`config.mk`:
```
export PLATFORM = asap7
export DESIGN_NAME = proj_scheduler
export DESIGN_NICKNAME = d
export VERILOG_FILES = /design/src/rtl/proj_scheduler.sv
export SDC_FILE = /design/constraint.sdc
export NUM_CORES = 1
export LEC_CHECK = 0
export BUFFER_PORTS_ARGS = -buffer_cell BUFx2_ASAP7_75t_R
export CAP_MARGIN = 20
export CORE_MARGIN = 1
export CORE_UTILIZATION = 56
export CORNER = TC
export DETAILED_ROUTE_END_ITERATION = 7
export GPL_TIMING_DRIVEN = 0
export PLACE_DENSITY = 0.9
export SLEW_MARGIN = 20
export SYNTH_ARGS = -nofsm -noshare
export SYNTH_HDL_FRONTEND = slang
export SYNTH_SLANG_ARGS = --single-unit
```
`constraint.sdc`:
```
# times in ps, capacitances in fF
create_clock -name clk -period 520 [get_ports clk]
set_input_delay 26 -clock clk [delete_from_list [all_inputs] [get_ports clk]]
set_output_delay 26 -clock clk [all_outputs]
set_load 2 [all_outputs]
```
`src/rtl/proj_scheduler.sv`:
```
// Token sequencer for the QKV projection unit: fetch, start, feed, wait, then Q/K/V writeback beats.
// Optional WAIT-state watchdog enabled by defining PROJ_TIMEOUT_EN.
module proj_scheduler #(
   parameter int MAX_TOK = 128,
   parameter int AW      = 8,
   parameter int TIMEOUT = 1024
) (
   input  logic          clk,
   input  logic          rst_n,
   input  logic          cmd_valid,
   output logic          cmd_ready,
   input  logic [AW-1:0] cmd_len,
   input  logic          abort,
   output logic          tok_rd_en,
   output logic [AW-1:0] tok_rd_addr,
   input  logic          tok_rd_valid,
   output logic          proj_start,
   output logic          proj_in_valid,
   input  logic          proj_out_valid,
   output logic          wb_valid,
   input  logic          wb_ready,
   output logic [1:0]    wb_sel,
   output logic [AW-1:0] wb_addr,
   output logic          busy,
   output logic          done,
   output logic          err
);

   typedef enum logic [2:0] {
      S_IDLE, S_FETCH, S_RDWAIT, S_ISSUE, S_FEED, S_WAIT, S_WRITE, S_DONE
   } state_t;

   localparam logic [AW-1:0] ONE = AW'(1);

   state_t        state;
   logic [AW-1:0] tok_idx;
   logic [AW-1:0] len_q;
   logic          last_tok;

   // Configurations where AW cannot index MAX_TOK tokens elaborate this empty scope.
   if (MAX_TOK >= (1 << AW) || TIMEOUT < 2) begin : g_bad_cfg
   end

`ifdef PROJ_TIMEOUT_EN
   localparam int TW = $clog2(TIMEOUT + 1);
   logic [TW-1:0] tmo_cnt;
`endif

   assign last_tok = (tok_idx == len_q - ONE);

   // Outputs are set on the transition into the state they belong to, so they are
   // registered yet line up cycle-for-cycle with the state register.
   always_ff @(posedge clk or negedge rst_n) begin
      if (!rst_n) begin
         state         <= S_IDLE;
         cmd_ready     <= 1'b1;
         busy          <= 1'b0;
         tok_rd_en     <= 1'b0;
         tok_rd_addr   <= '0;
         proj_start    <= 1'b0;
         proj_in_valid <= 1'b0;
         wb_valid      <= 1'b0;
         wb_sel        <= 2'd0;
         wb_addr       <= '0;
         done          <= 1'b0;
         err           <= 1'b0;
         tok_idx       <= '0;
         len_q         <= '0;
`ifdef PROJ_TIMEOUT_EN
         tmo_cnt       <= '0;
`endif
      end else begin
         tok_rd_en     <= 1'b0;
         proj_start    <= 1'b0;
         proj_in_valid <= 1'b0;
         done          <= 1'b0;
         if (abort) begin
            state     <= S_IDLE;
            cmd_ready <= 1'b1;
            busy      <= 1'b0;
            wb_valid  <= 1'b0;
            wb_sel    <= 2'd0;
            tok_idx   <= '0;
         end else begin
            case (state)
               S_IDLE: begin
                  if (cmd_valid && cmd_ready) begin
                     len_q     <= cmd_len;
                     tok_idx   <= '0;
                     err       <= 1'b0;
                     cmd_ready <= 1'b0;
                     busy      <= 1'b1;
                     if (cmd_len == '0) begin
                        state <= S_DONE;
                        done  <= 1'b1;
                     end else begin
                        state       <= S_FETCH;
                        tok_rd_en   <= 1'b1;
                        tok_rd_addr <= '0;
                     end
                  end
               end
               S_FETCH: state <= S_RDWAIT;
               S_RDWAIT: begin
                  if (tok_rd_valid) begin
                     state      <= S_ISSUE;
                     proj_start <= 1'b1;
                  end
               end
               S_ISSUE: begin
                  state         <= S_FEED;
                  proj_in_valid <= 1'b1;
               end
               S_FEED: begin
                  state <= S_WAIT;
`ifdef PROJ_TIMEOUT_EN
                  tmo_cnt <= '0;
`endif
               end
               S_WAIT: begin
                  if (proj_out_valid) begin
                     state    <= S_WRITE;
                     wb_valid <= 1'b1;
                     wb_sel   <= 2'd0;
                     wb_addr  <= tok_idx;
                  end
`ifdef PROJ_TIMEOUT_EN
                  else if (tmo_cnt == TW'(TIMEOUT - 1)) begin
                     err   <= 1'b1;
                     done  <= 1'b1;
                     state <= S_DONE;
                  end else begin
                     tmo_cnt <= tmo_cnt + 1'b1;
                  end
`endif
               end
               S_WRITE: begin
                  if (wb_ready) begin
                     if (wb_sel == 2'd2) begin
                        wb_valid <= 1'b0;
                        wb_sel   <= 2'd0;
                        if (last_tok) begin
                           state <= S_DONE;
                           done  <= 1'b1;
                        end else begin
                           tok_idx     <= tok_idx + ONE;
                           tok_rd_addr <= tok_idx + ONE;
                           tok_rd_en   <= 1'b1;
                           state       <= S_FETCH;
                        end
                     end else begin
                        wb_sel <= wb_sel + 2'd1;
                     end
                  end
               end
               S_DONE: begin
                  state     <= S_IDLE;
                  cmd_ready <= 1'b1;
                  busy      <= 1'b0;
               end
               default: state <= S_IDLE;
            endcase
         end
      end
   end

endmodule

```
==> Word level (Yosys, flattened, before mapping) <==
Cells that the tools add are included.
{ "op_classes": {"reduce_logical": 15, "n_bitwise": 1, "n_eq_ne": 20, "n_mux": 53, "addsub": 3} }
{ "op_table": {"columns": ["op", "n"], "rows": [
  ["$mux W8", 7],
  ["$pmux W8 S2", 2],
  ["$mux W1", 25],
  ["$mux W3", 8],
  ["$pmux W3 S8", 1],
  ["$ne A3 B3 Y1 const B", 6],
  ["$eq A3 B3 Y1 const B", 4],
  ["$ne A2 B2 Y1 const B", 5],
  ["$pmux W1 S2", 5],
  ["$reduce_and A5 Y1", 2],
  ["$reduce_and A3 Y1", 3],
  ["$reduce_bool A3 Y1", 3],
  ["$add A8 B1 Y8 const B", 1],
  ["$eq A8 B8 Y1", 1],
  ["$logic_not A8 Y1", 1],
  ["$mux W2", 4],
  ["$sub A8 B1 Y8 const B", 1],
  ["$reduce_and A7 Y1", 1],
  ["$eq A3 B2 Y1 const B", 2],
  ["$pmux W2 S2", 1],
  ["$reduce_and A4 Y1", 1],
  ["$eq A3 B1 Y1 const B", 1],
  ["$logic_not A3 Y1", 1],
  ["$add A2 B1 Y2 const B", 1],
  ["other kinds (5)", 5]
]} }
{ "totals": {"wordCells": 105, "register_bits": 44, "input_bits": 15, "out_inout_bits": 26} }

==> Logic depth before layout (Yosys ltp) <==
Gate-level depths: netlist (run 1).
{ "depth": {"word_depth": 7, "ltp_mapped": 11, "mapped_depth_nobuf": 7} }

==> Worst setup path before layout (run 1) <==
Ideal clock, no wire load.
{ "synth_path": {"path_kind": "reg-to-reg", "startpoint": "register tok_idx[3]", "endpoint": "register tok_rd_addr[1]", "stages_incl_launch_ff": 10, "setup_time_ps": 18.8, "slack_ps": 170.2, "t_arrival_ps": 330.9, "path_cell_list": "DFFASRHQNx1 > XNOR2x1 > OR5x1 > OA211x2 > OR3x2 > OA21x2 > BUFx6f > BUFx12f > OAI21x1 > OA21x2"} }
{ "synth_via": {"elab_chain_cells": 3} }
{ "synth_lines": {"columns": ["element", "line", "source"], "rows": [
  ["start, declared", "36", "logic [AW-1:0] tok_idx;"],
  ["start signal, assigned", "146", "tok_idx <= tok_idx + ONE;"],
  ["$eq A8 B8 Y1", "49", "assign last_tok = (tok_idx == len_q - ONE);"],
  ["$ne A2 B2 Y1 (no source line)", null, null],
  ["$reduce_and A7 Y1 (no source line)", null, null],
  ["end signal, assigned", "147", "tok_rd_addr <= tok_idx + ONE;"],
  ["end, declared", "15", "output logic [AW-1:0] tok_rd_addr,"]
]} }
No other way between the ends.
A chain may end at the register's enable or synchronous reset.

==> Worst setup path after layout (run 1) <==
Same ends and word-level chain as after synthesis.

==> results of run 1 <==
-- worst paths after layout --
check	from	to	cells after the start
max reg2reg	tok_idx[3]$_DFFE_PN0P_	tok_rd_addr[1]$_DFFE_PN0P_	9
min	rst_n	wb_addr[0]$_DFFE_PN0P_	1
max in group asynchronous	rst_n	cmd_ready$_DFFE_PN1P_	1
min reg2reg	tok_rd_addr[6]$_DFFE_PN0P_	tok_rd_addr[6]$_DFFE_PN0P_	1
min in group clk	cmd_len[4]	len_q[4]$_DFFE_PN0P_	3
max	tok_idx[3]$_DFFE_PN0P_	tok_rd_addr[1]$_DFFE_PN0P_	9
-- sequential cells by signal (all words and copies together) (netlist names), 2 cells and up --
| name | flops |
|---|---|
| len_q | 8 |
| tok_idx | 8 |
| tok_rd_addr | 8 |
| wb_addr | 8 |
| state | 3 |
| wb_sel | 2 |
-- timing repair --
action	CTS	global route
endpoints found under the setup margin	0	0
hold buffers	12	7
setup buffers	0	0
hold endpoints to repair	11	7
-- worst reg2reg max path, stage by stage (launching register included) --
cell,delay (ps)
DFFASRHQNx1_ASAP7_75t_R,95
XNOR2x1_ASAP7_75t_R,40
OR5x1_ASAP7_75t_R,49
OA211x2_ASAP7_75t_R,36
OR3x2_ASAP7_75t_R,44
OA21x2_ASAP7_75t_R,31
BUFx6f_ASAP7_75t_R,20
BUFx12f_ASAP7_75t_R,20
OAI21x1_ASAP7_75t_R,10
OA21x2_ASAP7_75t_R,23
-- cell families after synthesis --
group                     Yosys count  share of synthesized area
DFF                                44                      0.425
and+or+nand+nor                   102                      0.244
AOI/OAI and AO/OA                  64                      0.180
other                               2                    0.00223
xor gates and xnor gates           12                     0.0495
buffers and inverters              66                     0.0982
-- metrics by stage --
step	cell area, µm²	hold WS, ps	std cells	util
after floorplan	41.1	-0.668	333	-
after global placement	45.7	49.4	432	0.678
after detailed placement	45.7	49.2	432	0.678
after CTS	47.3	0.112	452	0.702
after global routing	47.8	0.386	459	0.710
final	47.8	1.18	459	0.710
-- area by class of cell --
class / count / area [µm²] / share of cell area
clock inverters: 2 / 0.160 / 0.00336
inverters: 45 / 1.97 / 0.0412
tie cells: 45 / 1.97 / 0.0412
flip-flops and latches: 44 / 16.7 / 0.349
multi-input cells: 178 / 18.6 / 0.389
well taps: 60 / 1.75 / 0.0366
repair buffers: 58 / 4.23 / 0.0885
plain buffers: 21 / 1.88 / 0.0394
clock buffers: 6 / 0.569 / 0.0119
-- routing by layer --
metal	vias up	wire (µm)	global-route usage
M1	1127	-	-
M2	1578	256	0.177
M3	175	393	0.190
M4	23	72	0.0275
M5	0	17	0.0228
M6	0	0	0
M7	-	0	0
-- power by group through the flow --
stage	logic, mW	clock network (mW)	registers [mW]
CTS	0.191	0.0539	0.132
global route	0.201	0.0563	0.134
detailed placement	0.189	0	0.135
floorplan	0.156	0	0.133
global placement	0.185	0	0.134
finish	0.191	0.0538	0.132
-- placed cells by master, fill, tap and decap left out, types with 4 or more instances in the layout --
cell	Yosys	layout
OA21x2_ASAP7_75t_R	22	22
DFFASRHQNx1_ASAP7_75t_R	44	44
BUFx2_ASAP7_75t_R	13	76
XNOR2x2_ASAP7_75t_R	9	9
NAND2x1_ASAP7_75t_R	25	25
AO21x1_ASAP7_75t_R	17	17
TIEHIx1_ASAP7_75t_R	1	44
AND2x2_ASAP7_75t_R	9	9
AND3x1_ASAP7_75t_R	10	10
OR2x2_ASAP7_75t_R	5	5
AOI21x1_ASAP7_75t_R	4	4
INVx1_ASAP7_75t_R	45	45
AND5x1_ASAP7_75t_R	4	4
OR3x1_ASAP7_75t_R	7	7
BUFx3_ASAP7_75t_R	6	6
OAI21x1_ASAP7_75t_R	9	9
AND4x1_ASAP7_75t_R	7	7
NOR2x1_ASAP7_75t_R	17	17
OR4x1_ASAP7_75t_R	9	9
==> Flow_metrics.wiki, run 1 <==
{| class="wikitable"
! Metric !! Value
|-
| Placement-stage worst setup slack || 149 ps
|-
| Total of buffers placed on input and output ports || 39
|-
| Number of I/O pins || 41
|-
| Largest incremental delay on the critical path || 95 ps
|-
| Run status || finished clean
|-
| Kind of start point of the critical path || register
|-
| Initial Util || 0.582
|-
| Average vias per placed instance || 6.32
|-
| Worst Setup Slack, final || 142 ps
|-
| Post-detailed-routing wire length || 739 µm
|-
| Overall die area || 107 µm²
|-
| Share of the synthesized area in the top cell type || 0.425
|-
| Number of antenna cells inserted || 0
|-
| CP max stage cell || DFFASRHQNx1_ASAP7_75t_R
|-
| Top cell by count, worst path || OA21x2_ASAP7_75t_R
|-
| Final clock period utilization by the worst path || 0.728
|-
| Count of buffer and inverter cells on the critical path || 2
|-
| Largest clock skew in the final design || 6.37 ps
|-
| Sinks on the clock net || 44
|-
| Fill count || 358
|-
| Number of warnings issued by yosys || 1
|-
| Biggest area contributors in the synthesized netlist || DFFASRHQNx1_ASAP7_75t_R (43%), OA21x2_ASAP7_75t_R (5.7%), NAND2x1_ASAP7_75t_R (5.6%), INVx1_ASAP7_75t_R (5.0%), AO21x1_ASAP7_75t_R (3.8%)
|-
| Wire length per cell after detailed routing || 1.61 µm
|-
| Top fanout value on the critical path || 10
|-
| First DRT Iteration DRCs || 43
|-
| Endpoint required time on the critical path || 568 ps
|-
| Final hold vios || 0
|-
| Reported max-cap violation count || 0
|-
| Power share of the sequential group || 0.350
|-
| Pint || 228 µW
|-
| Dpl hpwl || 551 µm
|-
| Total power of the final layout || 377 µW
|-
| Asr flop ratio synth || 1.00
|-
| Pin count of the biggest net entering global routing || 45
|-
| Top achievable clock speed || 2640 MHz
|-
| Count of antenna-violating nets left after detailed routing || 0
|-
| Crit path DAT || 426 ps
|-
| Setup violators final || 0
|-
| Clock tree from TritonCTS || built
|-
| Total global routing overflow || 0
|-
| Slew at the pin closest to its max-slew limit || 189 ps
|-
| Flip-flop and latch count after synthesis || 44
|-
| Top FF cell, synth || DFFASRHQNx1_ASAP7_75t_R
|-
| Clock period minus worst slack || 378 ps
|-
| Power density cells || 7890 nW/µm²
|-
| Critical-path cell list || XNOR2x1 > OR5x1 > OA211x2 > OR3x2 > OA21x2 > BUFx6f > BUFx12f > OAI21x1 > OA21x2
|-
| Cell leakage power || 35.6 nW
|-
| Worst Setup End Kind || register
|-
| Final slew viol count || 0
|-
| Skew-Pair Late Insertion Delay || 57 ps
|-
| Clock transition at the registers of the reported paths || 44 ps
|-
| Sw Pwr || 149 µW
|-
| Class of the tightest hold or removal check || input pin to asynchronous set/reset pin
|-
| RSZ-0062 raised after global routing || false
|-
| Worst setup path class || register to register
|-
| H-Tree Level Count || 2
|-
| Area Growth Syn to Fin || 21.9%
|-
| DR DRC count || 0
|-
| Overall via count from detail_route || 2903
|-
| Synth top cells by count || INVx1_ASAP7_75t_R (45), DFFASRHQNx1_ASAP7_75t_R (44), NAND2x1_ASAP7_75t_R (25)
|-
| CP top delay family || compound AO/OA/AOI/OAI gates
|-
| Share of total power consumed by net switching || 0.395
|-
| Share of total power in combinational logic || 0.508
|-
| Number of buffers added by the clock tree synthesis step || 5
|-
| Post-CTS Resized || 0
|-
| Peak VDD IR || 2220 µV
|-
| Proportion of layout cells with a drive suffix above 1 || 0.363
|-
| Distinct cells, synth || 37
|-
| Number of nets at the end of the flow || 413
|-
| Core Region || 67.4 µm²
|-
| Site Rows || 30
|-
| Total GRT Usage || 0.0861
|-
| Drt pass-1 iters || 4
|-
| Most common cell in the netlist || INVx1_ASAP7_75t_R
|-
| Mean Syn Cell Area || 0.135 µm²
|-
| Proportion of power drawn by the clock network || 0.143
|-
| Relative slew slack || 0.408
|-
| Vias in the first global route || 2756
|-
| Max Buffers Root-to-Sink || 2
|-
| Largest area contributor in the netlist || DFFASRHQNx1_ASAP7_75t_R
|-
| Cells after synthesis || 290
|-
| Die width || 10.4 µm
|-
| Post-synthesis instance area || 39.2 µm²
|-
| Clk Tree Root Cell || BUFx2_ASAP7_75t_R
|-
| Aggregate negative setup slack || 0 ps
|-
| Register-to-register path setup slack || 142 ps
|-
| First-pass GRT wire length || 1.22 mm
|-
| Seq/Total Area, Yosys || 0.425
|-
| Routability Congestion || 0.513
|-
| Die span in y || 10.4 µm
|}
Note: power is estimated with default switching activity, not from simulation.
==> run 2, diff against run 1 <==
Settings changed: CORE_UTILIZATION 56 to 53.
Clock period 520 ps to 315 ps, I/O delays scaled along.
==> run 2 against run 1 <==
Effect of this change:
- the flow now finishes with violations (negative setup slack)
- sequential share of layout area down 1.2 points
- combinational power rose by 75%
- register-to-register slack got worse by 180 ps
- via count increased by 2.4%
- hold slack gained 2.9 ps
- largest power group unchanged
==> Flow_metrics.wiki, run 2 (same netlist as run 1, synthesis figures left out) <==
{| class="wikitable"
! Metric !! Value
|-
| Top fanout value on the critical path || 8 (-2)
|-
| Worst Setup Slack, final || -39.3 ps (-181 ps)
|-
| Crit path DAT || 390 ps (-36 ps)
|-
| Peak VDD IR || 3000 µV (+35%)
|-
| Top cell by count, worst path || OR3x2_ASAP7_75t_R
|-
| Skew-Pair Late Insertion Delay || 55 ps (-2 ps)
|-
| Relative slew slack || 0.369 (-0.0397)
|-
| Total of buffers placed on input and output ports || 39 (unchanged)
|-
| Site Rows || 31 (+3.3%)
|-
| Share of total power in combinational logic || 0.508 (about the same)
|-
| Max Buffers Root-to-Sink || 2 (unchanged)
|-
| Run status || finished with violations
|-
| Placed cells || 434 (+0.46%)
|-
| Class of the tightest hold or removal check || input pin to asynchronous set/reset pin
|-
| Pin count of the biggest net entering global routing || 45 (unchanged)
|-
| Power share of the sequential group || 0.331 (-0.019)
|-
| Register-to-register path setup slack || -39 ps (-181 ps)
|-
| Initial Util || 0.549 (-0.0330)
|-
| Count of buffer and inverter cells on the critical path || 0 (-2)
|-
| Clock transition at the registers of the reported paths || 40 ps (-4 ps)
|-
| Overall die area || 112 µm² (+4.5%)
|-
| RSZ-0062 raised after global routing || true
|-
| First DRT Iteration DRCs || 62 (+44%)
|-
| Number of nets at the end of the flow || 425 (+2.9%)
|-
| Area Growth Syn to Fin || 26.1%
|-
| Count of antenna-violating nets left after detailed routing || 0 (unchanged)
|-
| Post-Route Hold Slack || 4.06 ps (+2.87 ps)
|-
| Non-Filler Cell Area, Final || 49.4 µm² (+3.4%)
|-
| Clock period minus worst slack || 354 ps (-24.2 ps)
|-
| M4 wire length || 76 µm (+5.6%)
|-
| Worst Setup End Kind || register
|-
| Cell leakage power || 37.8 nW (+6.2%)
|-
| Slew at the pin closest to its max-slew limit || 202 ps (+12.7 ps)
|-
| Largest clock skew in the final design || 5.18 ps (-1.19 ps)
|-
| CP top delay family || simple AND/OR/NAND/NOR gates
|-
| Post-detailed-routing wire length || 740 µm (+0.14%)
|-
| Critical-path cell list || XNOR2x1 > OR5x1 > OA211x2 > OR3x2 > OR3x2 > AND4x1 > OAI22x1
|-
| Sinks on the clock net || 44 (unchanged)
|-
| Total GRT Usage || 0.0829 (-0.00316)
|-
| R2R Path End || state[2]$_DFFE_PN0P_
|-
| Endpoint required time on the critical path || 351 ps (-217 ps)
|-
| Number of I/O pins || 41 (unchanged)
|-
| Total power of the final layout || 657 µW (+74%)
|-
| Overall via count from detail_route || 2974 (+2.4%)
|-
| H-Tree Level Count || 2 (unchanged)
|-
| Clock tree from TritonCTS || built
|-
| Length of routed wiring on M2 || 254 µm (-0.78%)
|-
| Reported max-cap violation count || 0 (unchanged)
|-
| Routability Congestion || 0.522 (+1.7%)
|-
| Top achievable clock speed || 2820 MHz (+6.8%)
|-
| M3 routed wirelength || 393 µm (unchanged)
|-
| Commonest cells after routing, fill and taps aside || BUFx2_ASAP7_75t_R (78), INVx1_ASAP7_75t_R (45), DFFASRHQNx1_ASAP7_75t_R (44), TIEHIx1_ASAP7_75t_R (44), NAND2x1_ASAP7_75t_R (25)
|-
| Die span in y || 10.6 µm (+2.2%)
|-
| Worst setup path class || register to register
|-
| Sw Pwr || 246 µW (+66%)
|-
| Vias in the first global route || 2768 (+0.44%)
|-
| Register-to-Register Path Depth || 7 (-2)
|-
| Pint || 411 µW (+80%)
|-
| Placement-stage worst setup slack || -54.4 ps (-204 ps)
|-
| Number of antenna cells inserted || 0 (unchanged)
|-
| Largest incremental delay on the critical path || 82 ps (-12 ps)
|-
| Cell Area, Placed || 45.7 µm² (+0.13%)
|-
| Setup violators final || 19 (+19)
|-
| CP max stage cell || DFFASRHQNx1_ASAP7_75t_R
|-
| Dpl hpwl || 531 µm (-3.6%)
|-
| Final slew viol count || 0 (unchanged)
|-
| Power density cells || 13300 nW/µm² (+68%)
|-
| Share of total power consumed by net switching || 0.375 (-0.0197)
|-
| Most frequent standard cell in the layout excluding fill and tap cells || BUFx2_ASAP7_75t_R
|-
| DR DRC count || 0 (unchanged)
|-
| Die width || 10.6 µm (+2.2%)
|-
| First-pass GRT wire length || 1.20 mm (-1.3%)
|-
| Final instance count without filler cells || 473 (+3.1%)
|-
| Core Region || 71.4 µm² (+6.0%)
|-
| Kind of start point of the critical path || register
|-
| Source of the worst register-to-register timing path || len_q[3]$_DFFE_PN0P_
|-
| Final clock period utilization by the worst path || 1.12 (+0.397)
|-
| Aggregate negative setup slack || -552 ps (-552 ps)
|-
| Final hold vios || 0 (unchanged)
|-
| Drt pass-1 iters || 4 (unchanged)
|-
| Number of buffers added by the clock tree synthesis step || 5 (unchanged)
|-
| Total global routing overflow || 0 (unchanged)
|-
| Violations in the final reports || negative setup slack
|-
| Proportion of layout cells with a drive suffix above 1 || 0.387 (+0.0235)
|-
| Average vias per placed instance || 6.29 (-0.59%)
|-
| Wire length per cell after detailed routing || 1.56 µm (-2.8%)
|-
| Share of the core filled with cells || 0.692 (-0.0172)
|-
| Proportion of power drawn by the clock network || 0.161 (+0.018)
|-
| Clk Tree Root Cell || BUFx2_ASAP7_75t_R
|}
-- run 2: timing repair --
item                       4_1_cts  5_1_grt
gates resized for setup          1        1
setup endpoints to repair       20       19
hold endpoints to repair        54        0
hold buffers                    21        0
pin swaps                        4        7
gates cloned                     0        0
setup buffers                    6        5
-- run 2: final cells by class --
cell class / instances / area (µm²)
tie cells: 45 / 1.97
clock buffers: 8 / 0.948
multi-input cells: 178 / 18.9
repair buffers: 71 / 5.39
plain buffers: 20 / 1.74
well taps: 62 / 1.81
fillers: 380 / 22.0
flip-flops and latches: 44 / 16.7
inverters: 45 / 1.97
-- run 2: power groups by stage --
stage	combinational, mW	sequential, mW	clock [mW]
4_1_cts	0.327	0.217	0.106
6_report	0.334	0.218	0.106
2_1_floorplan	0.257	0.219	0
5_1_grt	0.348	0.221	0.112
3_3_place_gp	0.306	0.222	0
3_5_place_dp	0.311	0.223	0
-- run 2: how the worst max path moves through the flow --
stage	startpoint	endpoint	slack, ps	cells after the start
after floorplan	tok_idx[3]$_DFFE_PN0P_	tok_rd_addr[1]$_DFFE_PN0P_	-34	9
after detailed placement	tok_idx[3]$_DFFE_PN0P_	tok_rd_addr[2]$_DFFE_PN0P_	-54	9
after global routing	len_q[3]$_DFFE_PN0P_	tok_rd_addr[7]$_DFFE_PN0P_	-47	8
after global placement	tok_idx[3]$_DFFE_PN0P_	tok_rd_addr[7]$_DFFE_PN0P_	-51	9
final	len_q[3]$_DFFE_PN0P_	state[2]$_DFFE_PN0P_	-39	7
after CTS	len_q[3]$_DFFE_PN0P_	tok_rd_addr[7]$_DFFE_PN0P_	-43	8
-- run 2: routing by layer --
metal  vias to the layer above  part of all wire  GRT usage
M1                        1151                 -          -
M2                        1637              0.34      0.172
M3                         161              0.53      0.181
M4                          25              0.10     0.0287
M5                           0             0.023     0.0211
M6                           0                 0          0
M7                           -                 0          0
